==> src/rtl/spi_slave_pkg.sv <==
// Shared types and constants for the SPI responder-side transfer engine.
package spi_slave_pkg;

  typedef enum logic [1:0] {
    WAIT_SS_HIGH,
    IDLE,
    SHIFT,
    DONE
  } state_t;

  typedef struct packed {
    logic cpol;
    logic cpha;
  } spi_mode_t;

  localparam int unsigned SYNC_STAGES = 2;

  // Ones in bits [len:0], zeros above.
  function automatic logic [31:0] len_mask(input logic [4:0] len);
    return 32'hFFFF_FFFF >> (5'd31 - len);
  endfunction

endpackage

==> src/rtl/spi_input_synchronizer.sv <==
// Multi-stage synchronizer for an asynchronous pin plus registered-level edge detection.
module spi_input_synchronizer
  import spi_slave_pkg::*;
(
  input  logic clock,
  input  logic reset,
  input  logic async_in,
  output logic sync,
  output logic rise,
  output logic fall
);

  logic [SYNC_STAGES-1:0] stages;
  logic                   prev;

  // Stages reset low so a pin already held high is seen as a fresh rising level.
  always_ff @(posedge clock) begin
    if (!reset) begin
      stages <= '0;
      prev   <= 1'b0;
    end else begin
      stages <= {stages[SYNC_STAGES-2:0], async_in};
      prev   <= stages[SYNC_STAGES-1];
    end
  end

  assign sync = stages[SYNC_STAGES-1];
  assign rise = sync & ~prev;
  assign fall = ~sync & prev;

endmodule

==> src/rtl/spi_slave_transfer_engine.sv <==
// SPI responder transfer engine: multi-lane MSB-first shift in/out, word-masked rx bus.
module spi_slave_transfer_engine
  import spi_slave_pkg::*;
#(
  parameter int unsigned N_CHANNELS   = 3,
  parameter int unsigned OUTPUT_WIDTH = 32
) (
  input  logic                                      clock,
  input  logic                                      reset,
  input  logic                                      spi_sclk,
  input  logic                                      spi_ss_n,
  input  logic [N_CHANNELS-1:0]                     spi_mosi,
  output logic [N_CHANNELS-1:0]                     spi_miso,
  input  logic                                      clock_polarity,
  input  logic                                      clock_phase,
  input  logic [4:0]                                transfer_length,
  input  logic [N_CHANNELS-1:0][OUTPUT_WIDTH-1:0]   tx_data,
  input  logic                                      tx_data_valid,
  output logic                                      tx_ready,
  output logic [N_CHANNELS-1:0][OUTPUT_WIDTH-1:0]   rx_data,
  output logic                                      rx_valid,
  output logic                                      transfer_aborted,
  output logic                                      tx_underrun
);

  localparam logic [4:0] MAX_LEN = 5'(OUTPUT_WIDTH - 1);

  state_t    state, state_next;
  spi_mode_t mode_q;
  logic [4:0] len_q, len_in;
  logic [5:0] bit_cnt;
  logic       drive, tx_have;
  logic [N_CHANNELS-1:0][OUTPUT_WIDTH-1:0] tx_hold, tx_shift, rx_next, rx_masked;
  logic [N_CHANNELS-1:0][OUTPUT_WIDTH-2:0] rx_shift;
  logic [SYNC_STAGES-1:0][N_CHANNELS-1:0]  mosi_pipe;
  logic [N_CHANNELS-1:0] mosi_sync;
  logic [31:0] mask;
  logic sclk_sync, sclk_rise, sclk_fall, ss_sync, ss_rise, ss_fall;
  logic sclk_edge, lead_edge, trail_edge, sample_edge, shift_edge;
  logic frame_start, sample_now, shift_now, finish_now, abort_now, tx_capture;

  spi_input_synchronizer u_sclk_sync (
    .clock(clock), .reset(reset), .async_in(spi_sclk),
    .sync(sclk_sync), .rise(sclk_rise), .fall(sclk_fall)
  );

  spi_input_synchronizer u_ss_sync (
    .clock(clock), .reset(reset), .async_in(spi_ss_n),
    .sync(ss_sync), .rise(ss_rise), .fall(ss_fall)
  );

  // Same depth as the sclk path, so mosi_sync is the lane value at the detected edge.
  always_ff @(posedge clock) begin
    if (!reset) begin
      mosi_pipe <= '0;
    end else begin
      mosi_pipe[0] <= spi_mosi;
      for (int unsigned i = 1; i < SYNC_STAGES; i++) mosi_pipe[i] <= mosi_pipe[i-1];
    end
  end
  assign mosi_sync = mosi_pipe[SYNC_STAGES-1];

  // A leading edge leaves SCLK away from its idle level.
  assign sclk_edge   = sclk_rise | sclk_fall;
  assign lead_edge   = sclk_edge & (sclk_sync ^ mode_q.cpol);
  assign trail_edge  = sclk_edge & ~(sclk_sync ^ mode_q.cpol);
  assign sample_edge = mode_q.cpha ? trail_edge : lead_edge;
  assign shift_edge  = mode_q.cpha ? lead_edge : trail_edge;

  assign len_in = (transfer_length > MAX_LEN) ? MAX_LEN : transfer_length;
  assign mask   = len_mask(len_q);

  always_comb begin
    for (int unsigned l = 0; l < N_CHANNELS; l++) begin
      rx_next[l]   = {rx_shift[l], mosi_sync[l]};
      rx_masked[l] = rx_next[l] & mask[OUTPUT_WIDTH-1:0];
      spi_miso[l]  = (state == SHIFT && drive) ? tx_shift[l][len_q] : 1'b0;
    end
  end

  assign tx_ready = (state == IDLE) && !ss_fall;

  always_ff @(posedge clock) begin
    if (!reset) state <= WAIT_SS_HIGH;
    else        state <= state_next;
  end

  always_comb begin
    state_next  = state;
    frame_start = 1'b0;
    sample_now  = 1'b0;
    shift_now   = 1'b0;
    finish_now  = 1'b0;
    abort_now   = 1'b0;
    tx_capture  = 1'b0;
    unique case (state)
      WAIT_SS_HIGH: if (ss_sync) state_next = IDLE;
      IDLE: begin
        if (ss_fall) begin
          frame_start = 1'b1;
          state_next  = SHIFT;
        end else begin
          tx_capture = tx_data_valid;
        end
      end
      SHIFT: begin
        shift_now = shift_edge;
        if (sample_edge) begin
          sample_now = 1'b1;
          if (bit_cnt == {1'b0, len_q}) begin
            finish_now = 1'b1;
            state_next = DONE;
          end
        end
        // A completing sample edge wins over a coincident SS_N release.
        if (ss_rise && !finish_now) begin
          abort_now  = 1'b1;
          state_next = IDLE;
        end
      end
      DONE: if (ss_sync) state_next = IDLE;
      default: state_next = WAIT_SS_HIGH;
    endcase
  end

  always_ff @(posedge clock) begin
    if (!reset) begin
      mode_q           <= '0;
      len_q            <= '0;
      bit_cnt          <= '0;
      drive            <= 1'b0;
      tx_have          <= 1'b0;
      tx_hold          <= '0;
      tx_shift         <= '0;
      rx_shift         <= '0;
      rx_data          <= '0;
      rx_valid         <= 1'b0;
      transfer_aborted <= 1'b0;
      tx_underrun      <= 1'b0;
    end else begin
      rx_valid         <= 1'b0;
      transfer_aborted <= 1'b0;
      tx_underrun      <= 1'b0;
      if (tx_capture) begin
        tx_hold <= tx_data;
        tx_have <= 1'b1;
      end
      if (frame_start) begin
        mode_q      <= '{cpol: clock_polarity, cpha: clock_phase};
        len_q       <= len_in;
        bit_cnt     <= '0;
        rx_shift    <= '0;
        drive       <= ~clock_phase;
        tx_have     <= 1'b0;
        tx_shift    <= tx_data_valid ? tx_data : (tx_have ? tx_hold : '0);
        tx_underrun <= ~tx_data_valid & ~tx_have;
      end
      if (sample_now) begin
        for (int unsigned l = 0; l < N_CHANNELS; l++) rx_shift[l] <= rx_next[l][OUTPUT_WIDTH-2:0];
        bit_cnt <= bit_cnt + 6'd1;
      end
      // With CPHA=1 the first shift edge only starts driving the already-loaded MSB.
      if (shift_now) begin
        if (drive) begin
          for (int unsigned l = 0; l < N_CHANNELS; l++) tx_shift[l] <= tx_shift[l] << 1;
        end else begin
          drive <= 1'b1;
        end
      end
      if (finish_now) begin
        rx_data  <= rx_masked;
        rx_valid <= 1'b1;
      end
      if (abort_now) transfer_aborted <= 1'b1;
    end
  end

endmodule
==> config.mk <==
export PLATFORM = ihp-sg13g2
export DESIGN_NAME = spi_slave_transfer_engine
export DESIGN_NICKNAME = d
export VERILOG_FILES = /design/src/rtl/spi_slave_pkg.sv /design/src/rtl/spi_input_synchronizer.sv /design/src/rtl/spi_slave_transfer_engine.sv
export SDC_FILE = /design/constraint.sdc
export NUM_CORES = 1
export LEC_CHECK = 0
export ABC_AREA = 1
export BUFFER_PORTS_ARGS = -buffer_cell sg13g2_buf_4
export CORE_MARGIN = 25
export CORE_UTILIZATION = 55
export CTS_CLUSTER_DIAMETER = 40
export DETAILED_ROUTE_END_ITERATION = 6
export PLACE_DENSITY = 0.77
export SETUP_SLACK_MARGIN = 0.3
export SYNTH_ARGS = -nofsm -noshare
export SYNTH_HDL_FRONTEND = slang
export SYNTH_SLANG_ARGS = --single-unit
export TNS_END_PERCENT = 1
==> constraint.sdc <==
create_clock -name clock -period 1.6 [get_ports clock]
set_clock_uncertainty 0.1 [all_clocks]
set_input_delay 0.16 -clock clock [delete_from_list [all_inputs] [get_ports clock]]
set_output_delay 0.16 -clock clock [all_outputs]
set_load 0.01 [all_outputs]
# Word-level counts from Yosys, hierarchy flattened
# Index checks and enable logic that the tools add are counted.
[totals]
memories = 0
romBits = 0
output_inout_bits = 103
in_bits = 111
word_cells = 116
mem_bits_rw = 0
latch_bits = 0
reg_bits = 413
[classes]
muxes = 44
div = 0
reduce_logical = 11
bitwise_logic = 21
magnitude_cmp = 1
mul = 0
eq_ne = 8
shift = 1
n_addsub = 2
[ops]
columns = ["op", "count"]
rows = [
  ["two-way mux 96 bit", 5],
  ["two-way mux 93 bit", 2],
  ["bitwise AND 32 bit", 3],
  [">> shifter 32 x 5 -> 32 bit (first input constant)", 1],
  ["two-way mux 1 bit", 26],
  ["binary-select mux 1 bit (select 5 bit)", 3],
  ["two-way mux 6 bit", 2],
  ["two-way mux 2 bit", 5],
  ["NOT 1 bit", 9],
  ["bitwise AND 1 bit", 7],
  ["adder 6 x 1 -> 6 bit (second input constant)", 1],
  ["equality test 6 x 5 -> 1 bit", 1],
  ["less-than comparator 5 x 6 -> 1 bit (second input constant)", 1],
  ["one-hot mux 2 bit (3 select lines)", 1],
  ["subtractor 5 bit (first input constant)", 1],
  ["equality test 2 bit (second input constant)", 2],
  ["AND reduction 4 bit", 1],
  ["OR reduction 2 bit", 2],
  ["logical AND 1 bit", 3],
  ["!= test 3 x 1 -> 1 bit (second input constant)", 1],
  ["!= test 3 x 2 -> 1 bit (second input constant)", 1],
  ["equality test 2 x 1 -> 1 bit (second input constant)", 1],
  ["zero test 1 bit", 2],
  ["zero test 2 bit", 1],
  ["other kinds (6)", 6],
]

# Logic depth before layout (Yosys ltp)
# Gate-level depths: netlist of run 1.
[logic_depth]
ltp_word = 12
depth_mapped = 13
depth_no_buf = 9

# By module
# Synthesis of run 1 repeated with hierarchy kept, for this count alone.
[unflattened]
cells_unflattened = 2406
hier_area_um2 = 37616.1
[modules_own_cells]
columns = ["module", "n_inst", "area_each_um2", "cells_per_inst", "seq_area_each_um2"]
rows = [
  ["spi_slave_transfer_engine", 1, 37129.9, 2378, 19938.4],
  ["spi_input_synchronizer", 2, 243.1, 14, 147.0],
]

# Least setup slack after synthesis of run 1
# Ideal clock, no wire load.
[synth_path]
kind = "register to register"
start = "register u_sclk_sync.stages[1]"
end = "register bit_cnt[2]"
required_ns = 1.376
t_arrival_ns = 1.135
setup_slack_ns = 0.241
n_path_buf = 5
setup_time_ns = 0.124
path_stages_with_launch = 14
period_less_slack_ns = 1.359
cell_sequence = "dfrbpq_1 -> buf_8 -> xor2_1 -> nand3b_1 -> nand2_2 -> nand2_2 -> inv_2 -> buf_8 -> nor2_2 -> buf_8 -> buf_16 -> buf_16 -> a22oi_1 -> nor2_1"
[synth_between]
elab_chain_cells = 8
word_cells_on_any_way = 13
classes_between = "mux: 4; bitwise: 8; reduce/logical: 1"
[synth_rtl]
columns = ["element", "line", "text"]
rows = [
  ["start: declaration", "spi_input_synchronizer.sv:13", "logic [SYNC_STAGES-1:0] stages;"],
  ["start signal: assignment", "spi_input_synchronizer.sv:22", "stages <= {stages[SYNC_STAGES-2:0], async_in};"],
  ["NOT 1 bit", "spi_input_synchronizer.sv:29", "assign fall = ~sync & prev;"],
  ["bitwise AND 1 bit", "spi_input_synchronizer.sv:29", ""],
  ["OR 1 bit", "spi_slave_transfer_engine.sv:64", "assign sclk_edge = sclk_rise | sclk_fall;"],
  ["bitwise AND 1 bit, on equally long branches", "spi_slave_transfer_engine.sv:65, spi_slave_transfer_engine.sv:66", ""],
  ["two-way mux 1 bit (*)", "spi_slave_transfer_engine.sv:67", "assign sample_edge = mode_q.cpha ? trail_edge : lead_edge;"],
  ["two-way mux 1 bit (*)", "spi_slave_transfer_engine.sv:108", "if (sample_edge) begin"],
  ["two-way mux 1 bit (*)", "spi_slave_transfer_engine.sv:96", "unique case (state)"],
  ["two-way mux 6 bit or nonzero test 2 bit (tied branches)", "--", ""],
  ["end signal: assignment", "spi_slave_transfer_engine.sv:160", "bit_cnt <= bit_cnt + 6'd1;"],
  ["end: declaration", "spi_slave_transfer_engine.sv:31", "logic [5:0] bit_cnt;"],
]
# Every way passes the cells marked *; elsewhere a longest branch is shown, timed or not.
# A chain may end at the register's enable or synchronous reset.

# Final worst setup path of run 1
[layout_path]
start = "register len_q[0]"
end = "output port spi_miso[2]"
[layout_between]
elab_chain_cells = 3
[layout_rtl]
columns = ["element", "line", "text"]
rows = [
  ["start: declaration", "spi_slave_transfer_engine.sv:30", "logic [4:0] len_q, len_in;"],
  ["start signal: assignment", "spi_slave_transfer_engine.sv:150", "len_q <= len_in;"],
  ["binary-select mux 1 bit (select 5 bit)", "spi_slave_transfer_engine.sv:77", "spi_miso[l] = (state == SHIFT && drive) ? tx_shift[l][len_q] : 1'b0;"],
  ["two-way mux 1 bit (implied by the code)", "spi_slave_transfer_engine.sv:77", ""],
  ["two-way mux 1 bit", "spi_slave_transfer_engine.sv:77", ""],
  ["end: declaration", "spi_slave_transfer_engine.sv:13", "output logic [N_CHANNELS-1:0] spi_miso,"],
]
# Every way passes these cells. The select of a mux whose other input is x is not followed.

==> flow_summary.yaml, run 1 <==
route:
  antenna_left: 0
  drcViolationCount: 0
  vias_per_cell: 6.630
  wl_per_cell_microns: 35.15
  drt_pre_antenna_iters: 5
  finalWirelength_mm: 121.7
  route.metal3.wl_mm: 47.47
  num_vias: 22950
  metal4_wirelength_mm: 16.40
  maxUsedRoutingLayer: "Metal5"
  first_iter_violations: 2799
  metal2_length_mm: 57.48
placement:
  buffer_ports.inserted: 213
  placed_cell_area_sq_mm: 0.04410
  dp.cells: 3144
  place_hpwl_mm: 67.40
  place.gp.congestion: 0.5146
logic_synthesis:
  netlist_instances: 2377
  synth_comb_area_leader: "compound AO/OA/AOI/OAI gates"
  syn_avg_cell_area_sq_um: 15.72
  netlist.top_cell.by_area: "dfrbpq_1"
  number_of_different_library_cells_in_the_post_synthesis_netlist: 27
  post_synth_mux_area_share: 0
  ys_warn_count: 1
  synth_compound_area_frac: 0.1964
  synth_xor_area_frac: 0.003497
  yosysSeqAreaShare: 0.5416
  yosys-top-cells-area: "dfrbpq_1 (54%), a21oi_1 (7.8%), nand2_1 (7.6%)"
  synthDominantCellAreaShare: 0.5416
  synth_simple_gate_area_frac: 0.1651
  netlist_area_sq_mm: 0.03736
  synth_seq_cells: 413
floorplanning:
  dieWidth_microns: 310.6
  ios: 214
  rows: 68
  well_tap_count: 0
  die_area_sq_mm: 0.09649
  die-height_microns: 310.6
  initial_core_util: 0.5587
  core-area_sq_mm: 0.06687
sta:
  max_freq_ghz: 0.4997
  setup_slack_ns: -0.4012
  period_share: 1.251
  timing_worst_slew_pin_value_ns: 0.3828
  max_fanout_violation_count: 1
  whs_ns: 0.09208
  period_minus_ws_final_ns: 2.001
  maxSlewViolCount: 0
  slew_headroom: 0.8473
  finalHoldViolCount: 0
  grt_setup_unrepaired: "yes"
  finalSetupViolCount: 190
worst_setup_path:
  timing.critical_path.from_type: "register"
  worst_ep_required_time_ns: 1.34
  timing.critical_path.to_type: "output pin"
  critical-path-top-cell-by-count: "a21oi_1"
  cp.buffers_inverters: 4
  rr_startpoint: "u_sclk_sync.stages[1]$_SDFF_PN0_"
  critPathKind: "register to output pin"
  critical_path.max_stage_delay_ns: 0.23
  ff2ff_setup_slack_ns: -0.14
  worstPathCellList: "inv_4 > buf_4 > buf_16 > a21oi_1 > o21ai_1 > a21oi_1 > nor2_1 > nand4_1 > nand2_1 > nor2b_2 > buf_8"
  worst_path_dominant_cell_family: "simple AND/OR/NAND/NOR gates"
  reg2regPathDepth: 10
  r2r-end: "tx_shift[46]$_SDFF_PN0_"
  cp_data_arrival_time_ns: 1.74
  timing.critical_path.slowest_stage_cell: "dfrbpq_2"
  worst-path-max-fanout: 8
cells_and_area:
  syn2layout_area_growth_pct: 51.58
  fin_area_sq_mm: 0.05663
  layoutNonFillerInstCount: 3461
  diodes: 0
  finish.net_count: 3497
  drive_gt1_frac: 0.2196
power:
  power_switching_uw: 6505
  vdd_drop_max_mv: 10.85
  p_int_uw: 28020
  powerDensity_mw_per_mm2: 609.6
  switching_share: 0.1884
  p_clk_frac: 0.475
  sequentialPowerShare: 0.438
  power.leakage_uw: 1.323
  power.combinational.fraction: 0.087
min_path:
  worst_hold_path_type: "primary input to register"
  hp-start: "tx_data_valid"
  hold_worst_path_end: "tx_hold[86]$_SDFFE_PN0P_"
  holdPathStages: 4
global_route:
  grt_util_all_layers: 0.1406
  grt_first_pass_wirelength_mm: 160.2
  grt_max_degree: 17
  overflow: 0
  grt_pass1_vias: 21050
  number_of_antenna_violations_at_the_first_check_in_global_routing: 0
clocking:
  htree_levels: 4
  clkLatencyLatePin_ns: 0.42
  clkSlewWorstSetupHoldPaths_ns: 0.02
  clock_sink_count: 413
  ctsLongestPathBuffers: 3
  tritoncts: "built"
  cts-root-buf: "buf_8"
  tritoncts.num_buffers: 105
status:
  violations_in_the_final_reports: "fanout limit, setup timing"
  outcome: "finished, violations left"
flow_run:
  cap_viol_max_count: 0
[worst max-delay path by stage]
stage,start,endpoint,depth (start not counted)
floorplan,u_sclk_sync.stages[1]$_SDFF_PN0_,bit_cnt[2]$_SDFFE_PN0P_,13
global placement,len_q[1]$_SDFFE_PN0P_,spi_miso[0],10
detailed placement,state[0]$_SDFFE_PN0P_,rx_next[66]$_SDFFE_PN0P_,10
CTS,len_q[0]$_SDFFE_PN0P_,spi_miso[2],9
global route,len_q[0]$_SDFFE_PN0P_,spi_miso[2],11
finish,len_q[0]$_SDFFE_PN0P_,spi_miso[2],11
[what timing repair did]
action	CTS	global route
hold endpoints to repair	160	0
pin swaps	179	200
hold buffers	109	0
endpoints found under the setup margin	402	403
resized for setup	425	126
setup buffers	12	14
[synthesized netlist by cell type]
cell type,instances
inv_2,2
a21o_1,35
buf_4,34
nor2b_1,45
nor2_1,142
buf_8,21
xnor2_1,7
inv_1,185
nand4_1,5
nor3_1,28
o21ai_1,300
a21oi_1,322
buf_2,59
nand2_2,4
xor2_1,2
buf_1,90
buf_16,6
nand3_1,162
nor2_2,1
a22oi_1,115
nand2_1,392
inv_4,1
dfrbpq_1,413
nand2b_1,3
nand3b_1,1
tiehi,1
nor4_1,1
[through the flow]
| step | TNS [ns] | setup slack (ns) | util | total power [uW] |
|---|---|---|---|---|
| floorplan | 0 | 0.2407 | - | 16200 |
| global placement | 0 | 0.05571 | 0.6593 | 16770 |
| detailed placement | -1.073 | -0.1120 | 0.6595 | 16850 |
| CTS | -0.5124 | -0.1658 | 0.8291 | 33490 |
| global route | -19.22 | -0.4579 | 0.8468 | 35090 |
| finish | -10.57 | -0.4012 | 0.8468 | 34520 |
[flip-flops by register name, summed over array words and instances, names as in the netlist, 2 cells and up]
signal and cells:
u_ss_sync.stages 2, tx_shift 96, rx_data 96, mosi_pipe 3
len_q 5, rx_next 93, u_sclk_sync.stages 2, state 2
mode_q 2, bit_cnt 6, tx_hold 96, mosi_sync 3
[cells by family after synthesis]
family	Yosys count
simple gates	784
compound gates	772
buf+inv	398
xor+xnor	9
flops	413
other cells	1
[worst min-delay path, delay by kind of cell]
kind | cells | cell delay, ns
AO/OA/AOI/OAI | 1 | 0.07
buffers and inverters | 2 | 0.22
AND/OR/NAND/NOR | 1 | 0.11
[power groups by stage]
stage / registers [uW] / logic [uW] / clock network (uW)
final: 15100 / 3020 / 16400
after detailed placement: 15100 / 1710 / 0
after floorplan: 15100 / 1120 / 0
after global placement: 15100 / 1640 / 0
after CTS: 15100 / 2300 / 16100
after global routing: 15100 / 3180 / 16800
[placed cells by master, fill, tap and decap left out, drive strengths merged]
cell and instances:
tiehi 413, nand3b 1, nor2b 45, a21oi 322, nand2b 3, buf 726, dlygate4sd3 109, o21ai 300
a21o 35, inv 235, nor4 1, nand3 162, a22oi 115, xnor2 7, dfrbpq 413, nand4 5
nor3 28, nand2 396, nor2 143, xor2 2
[per-layer routing]
metal	track usage	vias to the layer above
Metal5	0.0003865	-
Metal4	0.01606	49
Metal3	0.2024	2014
Metal2	0.3615	10850
Metal1	-	10040
[cell type report]
class | count | area, sq um
clock inverters | 47 | 359.3
fillers | 1808 | 10240
inverters | 188 | 1090
tie cells | 413 | 2997
clock buffers | 135 | 5797
repair buffers | 700 | 11790
multi-input cells | 1565 | 14360
flip-flops and latches | 413 | 20240
Power figures use the tool's default switching activity.
==> run 2, diff against run 1 <==
- PLACE_DENSITY: 0.77 -> 0.87
==> flow_summary.yaml, run 2 (synthesized netlist as in run 1, its figures left out) <==
status:
  outcome: "finished, violations left"
  violations_in_the_final_reports: "fanout limit, setup timing"
min_path:
  hp-start: "reset"
  hold_worst_path_end: "rx_data[35]$_SDFFE_PN0P_"
  worst_hold_path_type: "primary input to register"
  holdPathStages: 4
sta:
  timing_worst_slew_pin_value_ns: 0.3912
  period_minus_ws_final_ns: 2.009
  grt_setup_unrepaired: "yes"
  finalSetupViolCount: 236
  max_freq_ghz: 0.4979
  setup_slack_ns: -0.4085
  max_fanout_violation_count: 1
  period_share: 1.255
  slew_headroom: 0.8440
  setup_tns_ns: -25.03
  finalHoldViolCount: 0
  maxSlewViolCount: 0
power:
  switching_share: 0.2082
  p_int_uw: 26660
  p_clk_frac: 0.447
  vdd_drop_max_mv: 12.15
  sequentialPowerShare: 0.450
  power.leakage_uw: 1.370
  powerDensity_mw_per_mm2: 596.7
  power_switching_uw: 7012
  power.combinational.fraction: 0.103
worst_setup_path:
  r2r-end: "rx_data[63]$_SDFFE_PN0P_"
  timing.critical_path.from_type: "register"
  rr_startpoint: "bit_cnt[2]$_SDFFE_PN0P_"
  cp_data_arrival_time_ns: 1.75
  critical_path.startpoint: "len_q[0]$_SDFFE_PN0P_"
  worst-path-max-fanout: 6
  ff2ff_setup_slack_ns: -0.29
  timing.critical_path.to_type: "output pin"
  worst_ep_required_time_ns: 1.34
  reg2regPathDepth: 10
  critPathKind: "register to output pin"
clocking:
  htree_levels: 4
  clock_sink_count: 413
  clkLatencyLatePin_ns: 0.43
  tritoncts.num_buffers: 97
  clkSlewWorstSetupHoldPaths_ns: 0.03
  ctsLongestPathBuffers: 3
  cts-root-buf: "buf_8"
  tritoncts: "built"
route:
  drt_pre_antenna_iters: 5
  first_iter_violations: 4188
  antenna_left: 0
  num_vias: 26320
  finalWirelength_mm: 156.8
  wl_per_cell_microns: 45.62
  vias_per_cell: 7.661
  drcViolationCount: 0
cells_and_area:
  seq_area_sq_mm: 0.02024
  layout.cells.most_common_list: "tiehi (413), dfrbpq_1 (408), nand2_1 (366), o21ai_1 (300), a21oi_1 (255)"
  finish.net_count: 3490
  drive_gt1_frac: 0.2273
  reg.largest.list: "rx_data (96), tx_hold (96), tx_shift (96)"
  multi_input_comb_area_sq_mm: 0.01445
  fillerInstances: 1590
  final_core_util: 0.8439
  diodes: 0
  layout_commonest_cell: "tiehi"
  syn2layout_area_growth_pct: 51.05
floorplanning:
  well_tap_count: 0
  rows: 68
  initial_core_util: 0.5587
  die-height_microns: 310.6
  die_area_sq_mm: 0.09649
  ios: 214
  dieWidth_microns: 310.6
  core-area_sq_mm: 0.06687
placement:
  place.gp.congestion: 0.5290
  place_hpwl_mm: 68.56
  buffer_ports.inserted: 213
global_route:
  number_of_antenna_violations_at_the_first_check_in_global_routing: 0
  grt_first_pass_wirelength_mm: 187.2
  overflow: 0
  grt_max_degree: 17
  grt_util_all_layers: 0.1686
  grt_pass1_vias: 22770
flow_run:
  cap_viol_max_count: 0
[run 2: per-stage QoR]
step                      setup slack (ns)  cell area (sq um)  hold slack [ns]  power (uW)  std cells
after floorplan                     0.2407              40350           0.1403       16200       2789
after global placement             0.05199              44120           0.1434       16710       3152
after detailed placement          -0.03673              44120           0.1436       16830       3152
after CTS                          -0.2165              53730          0.03994       31500       3425
after global routing               -0.4782              56430          0.06222       34020       3436
final                              -0.4085              56430           0.1175       33670       3436
[run 2: timing repair]
action	in CTS	in global routing
cloned	0	0
hold buffers	110	0
gates resized for setup	317	328
hold endpoints to repair	152	0
pin swaps	203	307
setup endpoints to repair	401	403
setup buffers	7	11
[run 2: layout make-up]
cell class,instances,share of cell area
Timing Repair Buffer,701,0.2188
Sequential cell,413,0.3587
Clock inverter,36,0.005112
Tie cell,413,0.05312
Inverter,188,0.01913
Multi-Input combinational cell,1565,0.2560
Clock buffer,120,0.08913
[run 2: worst max-delay path, cell delays in order (launching register included)]
cell and delay [ns]:
dfrbpq_2 0.22, buf_8 0.11, buf_4 0.10, o21ai_1 0.23, a21oi_2 0.15, nor2_2 0.10, nand4_1 0.16, nand2_1 0.09
nor2b_2 0.07, buf_8 0.09
[run 2: worst max-delay path by stage]
stage	to	slack, ns	depth (start not counted)
floorplan	bit_cnt[2]$_SDFFE_PN0P_	0.24	13
global placement	spi_miso[0]	0.05	10
detailed placement	tx_shift[14]$_SDFF_PN0_	-0.04	9
CTS	spi_miso[1]	-0.22	10
global route	spi_miso[2]	-0.48	9
finish	spi_miso[2]	-0.41	9
[run 2: layer usage]
layer   vias to the layer above  global-route usage  routed length (microns)
Metal5                        -                   0                      879
Metal4                      196             0.05614                    37360
Metal3                     3836              0.2193                    55270
Metal2                    12260              0.4269                    63250
Metal1                    10030                   -                        -
[run 2: power by group through the flow]
stage | logic, uW | clock network [uW] | registers, uW
2_1_floorplan | 1120 | 0 | 15100
3_3_place_gp | 1590 | 0 | 15100
3_5_place_dp | 1680 | 0 | 15200
4_1_cts | 2090 | 14300 | 15100
5_1_grt | 3600 | 15300 | 15200
6_report | 3480 | 15000 | 15100
==> run 3, diff against run 2 <==
- ABC_AREA: 1 -> not set
==> flow_summary.yaml, run 3 <==
status:
  outcome: "finished, violations left"
  violations_in_the_final_reports: "fanout limit, setup timing"
power:
  vdd_drop_max_mv: 22.36
  power.leakage_uw: 1.528
  powerDensity_mw_per_mm2: 534.3
placement:
  buffer_ports.inserted: 213
  preCtsSetupSlack_ns: -0.1197
  place.gp.congestion: 0.5377
  place_hpwl_mm: 68.42
  placed_cell_area_sq_mm: 0.04698
worst_setup_path:
  ff2ff_setup_slack_ns: -0.09
  rr_startpoint: "mode_q[0]$_SDFFE_PN0P_"
  endpoint: "spi_miso[2]"
  worst-path-max-fanout: 7
  cp_data_arrival_time_ns: 1.77
  worst_ep_required_time_ns: 1.34
  timing.critical_path.to_type: "output pin"
  critPathKind: "register to output pin"
  timing.critical_path.from_type: "register"
  critical_path.startpoint: "len_q[1]$_SDFFE_PN0P_"
  reg2regPathDepth: 8
  r2r-end: "tx_shift[57]$_SDFF_PN0_"
clocking:
  tritoncts.num_buffers: 102
  tritoncts: "built"
  clock_sink_count: 413
  clkSlewWorstSetupHoldPaths_ns: 0.03
  cts-root-buf: "buf_8"
  clkLatencyLatePin_ns: 0.43
  htree_levels: 4
  ctsLongestPathBuffers: 3
sta:
  period_minus_ws_final_ns: 2.027
  finalHoldViolCount: 0
  max_fanout_violation_count: 1
  grt_setup_unrepaired: "yes"
  maxSlewViolCount: 0
  period_share: 1.267
  max_freq_ghz: 0.4934
  setup_slack_ns: -0.4266
  timing_worst_slew_pin_value_ns: 0.3315
  finalSetupViolCount: 72
  slew_headroom: 0.8678
logic_synthesis:
  most_frequent_cells_after_synthesis: "dfrbpq_1 (413), nand2_1 (383), mux2_1 (298), and2_1 (245), o21ai_1 (231)"
  netlist_area_sq_mm: 0.04010
  netlist_instances: 2242
  post-synth-top-count-cell: "dfrbpq_1"
  synth_comb_area_leader: "simple AND/OR/NAND/NOR gates"
  synthDominantCellAreaShare: 0.5046
  yosysSeqAreaShare: 0.5046
  ys_warn_count: 1
  synth_compound_area_frac: 0.08818
  syn_avg_cell_area_sq_um: 17.89
  number_of_different_library_cells_in_the_post_synthesis_netlist: 35
  synth-main-ff-cell: "dfrbpq_1"
  synth_simple_gate_area_frac: 0.1886
  post_synth_mux_area_share: 0.1534
  netlist.top_cell.by_area: "dfrbpq_1"
  yosys-top-cells-area: "dfrbpq_1 (50%), mux2_1 (13%), nand2_1 (6.9%)"
  synth_seq_cells: 413
  synth_xor_area_frac: 0.001448
floorplanning:
  ios: 214
  die_area_sq_mm: 0.1024
  well_tap_count: 0
  dieWidth_microns: 320.0
  rows: 71
  core-area_sq_mm: 0.07227
  initial_core_util: 0.5549
  die-height_microns: 320.0
cells_and_area:
  reg.largest.list: "rx_data (96), tx_hold (96), tx_shift (96)"
  multi_input_comb_area_sq_mm: 0.01808
  finish.net_count: 3341
  drive_gt1_frac: 0.2302
  fillerInstances: 2016
  fin_area_sq_mm: 0.05948
  syn2layout_area_growth_pct: 48.33
  seq_area_sq_mm: 0.02024
  layout_commonest_cell: "tiehi"
  layout.cells.most_common_list: "tiehi (413), dfrbpq_1 (407), nand2_1 (314), mux2_1 (297), and2_1 (240)"
  diodes: 0
global_route:
  overflow: 0
  grt.metal4_usage: 0.04079
  grt.metal3_usage: 0.2009
  grt_util_all_layers: 0.1597
  gr-usage-metal2: 0.4252
  grt_pass1_vias: 22090
  grt_first_pass_wirelength_mm: 186.2
  grt.busiest_layer: "Metal2"
  number_of_antenna_violations_at_the_first_check_in_global_routing: 0
  grt_max_degree: 17
flow_run:
  cap_viol_max_count: 0
route:
  first_iter_violations: 2896
  wl_per_cell_microns: 41.89
  antenna_left: 0
  vias_per_cell: 7.142
  num_vias: 23610
  drcViolationCount: 0
  finalWirelength_mm: 138.5
  drt_pre_antenna_iters: 5
min_path:
  worst_hold_path_type: "primary input to register"
  hp-start: "tx_data_valid"
[run 3: worst min path at each step]
stage	to	cells past startpoint
final	tx_shift[32]$_SDFF_PN0_	5
after global routing	tx_shift[32]$_SDFF_PN0_	5
after CTS	tx_shift[32]$_SDFF_PN0_	5
after detailed placement	mosi_sync[0]$_SDFF_PN0_	1
after global placement	u_sclk_sync.stages[1]$_SDFF_PN0_	1
after floorplan	mosi_sync[0]$_SDFF_PN0_	1
[run 3: cell families (layout without fill, tap and decap cells)]
group	Yosys count	in the layout
and+or+nand+nor	892	892
DFF	413	413
AOI/OAI and AO/OA	384	384
muxes	318	318
buffers and inverters	230	882
xor gates and xnor gates	4	4
other	1	413
[run 3: routing by layer]
metal | part of all wire | wire [microns]
Metal5 | 0.0022 | 304
Metal4 | 0.18 | 25010
Metal3 | 0.35 | 49030
Metal2 | 0.46 | 64140
[run 3: power by group]
| part | internal (uW) | switching, uW | total [uW] |
|---|---|---|---|
| clock | 11800 | 4900 | 16700 |
| combinational | 444 | 626 | 1070 |
| sequential | 14000 | 12.5 | 14000 |
[run 3: critical path: stages, from the launching register on]
cell and delay [ns]:
dfrbpq_2 0.19, buf_8 0.09, buf_16 0.08, buf_8 0.08, mux4_1 0.18, a22oi_1 0.16, and3_1 0.14, nor4_2 0.18
buf_2 0.15, buf_8 0.07
[run 3: cell type report]
class	count	area share
flip-flops and latches	413	0.3403
multi-input cells	1598	0.3040
clock inverters	43	0.005369
tie cells	413	0.05039
clock buffers	137	0.09826
repair buffers	697	0.2011
inverters	5	0.0005491
[run 3: repair_timing]
action,4_1_cts,5_1_grt
endpoints found under the hold margin,119,0
resized for setup,459,81
pin swaps,202,140
setup endpoints to repair,398,400
hold buffers,111,0
setup buffers,6,10
[run 3: per-stage QoR]
| stage | util | total power [uW] | instances | hold slack (ns) | setup TNS (ns) |
|---|---|---|---|---|---|
| final | 0.8230 | 31780 | 3306 | 0.1055 | -3.508 |
| after global routing | 0.8230 | 32150 | 3306 | 0.07860 | -4.961 |
| after CTS | 0.8147 | 31190 | 3296 | 0.03286 | -0.9722 |
| after detailed placement | 0.6500 | 14800 | 2999 | 0.1552 | -1.243 |
| after global placement | 0.6498 | 14780 | 2997 | 0.1542 | -0.1372 |
| after floorplan | - | 14500 | 2654 | 0.1490 | 0 |
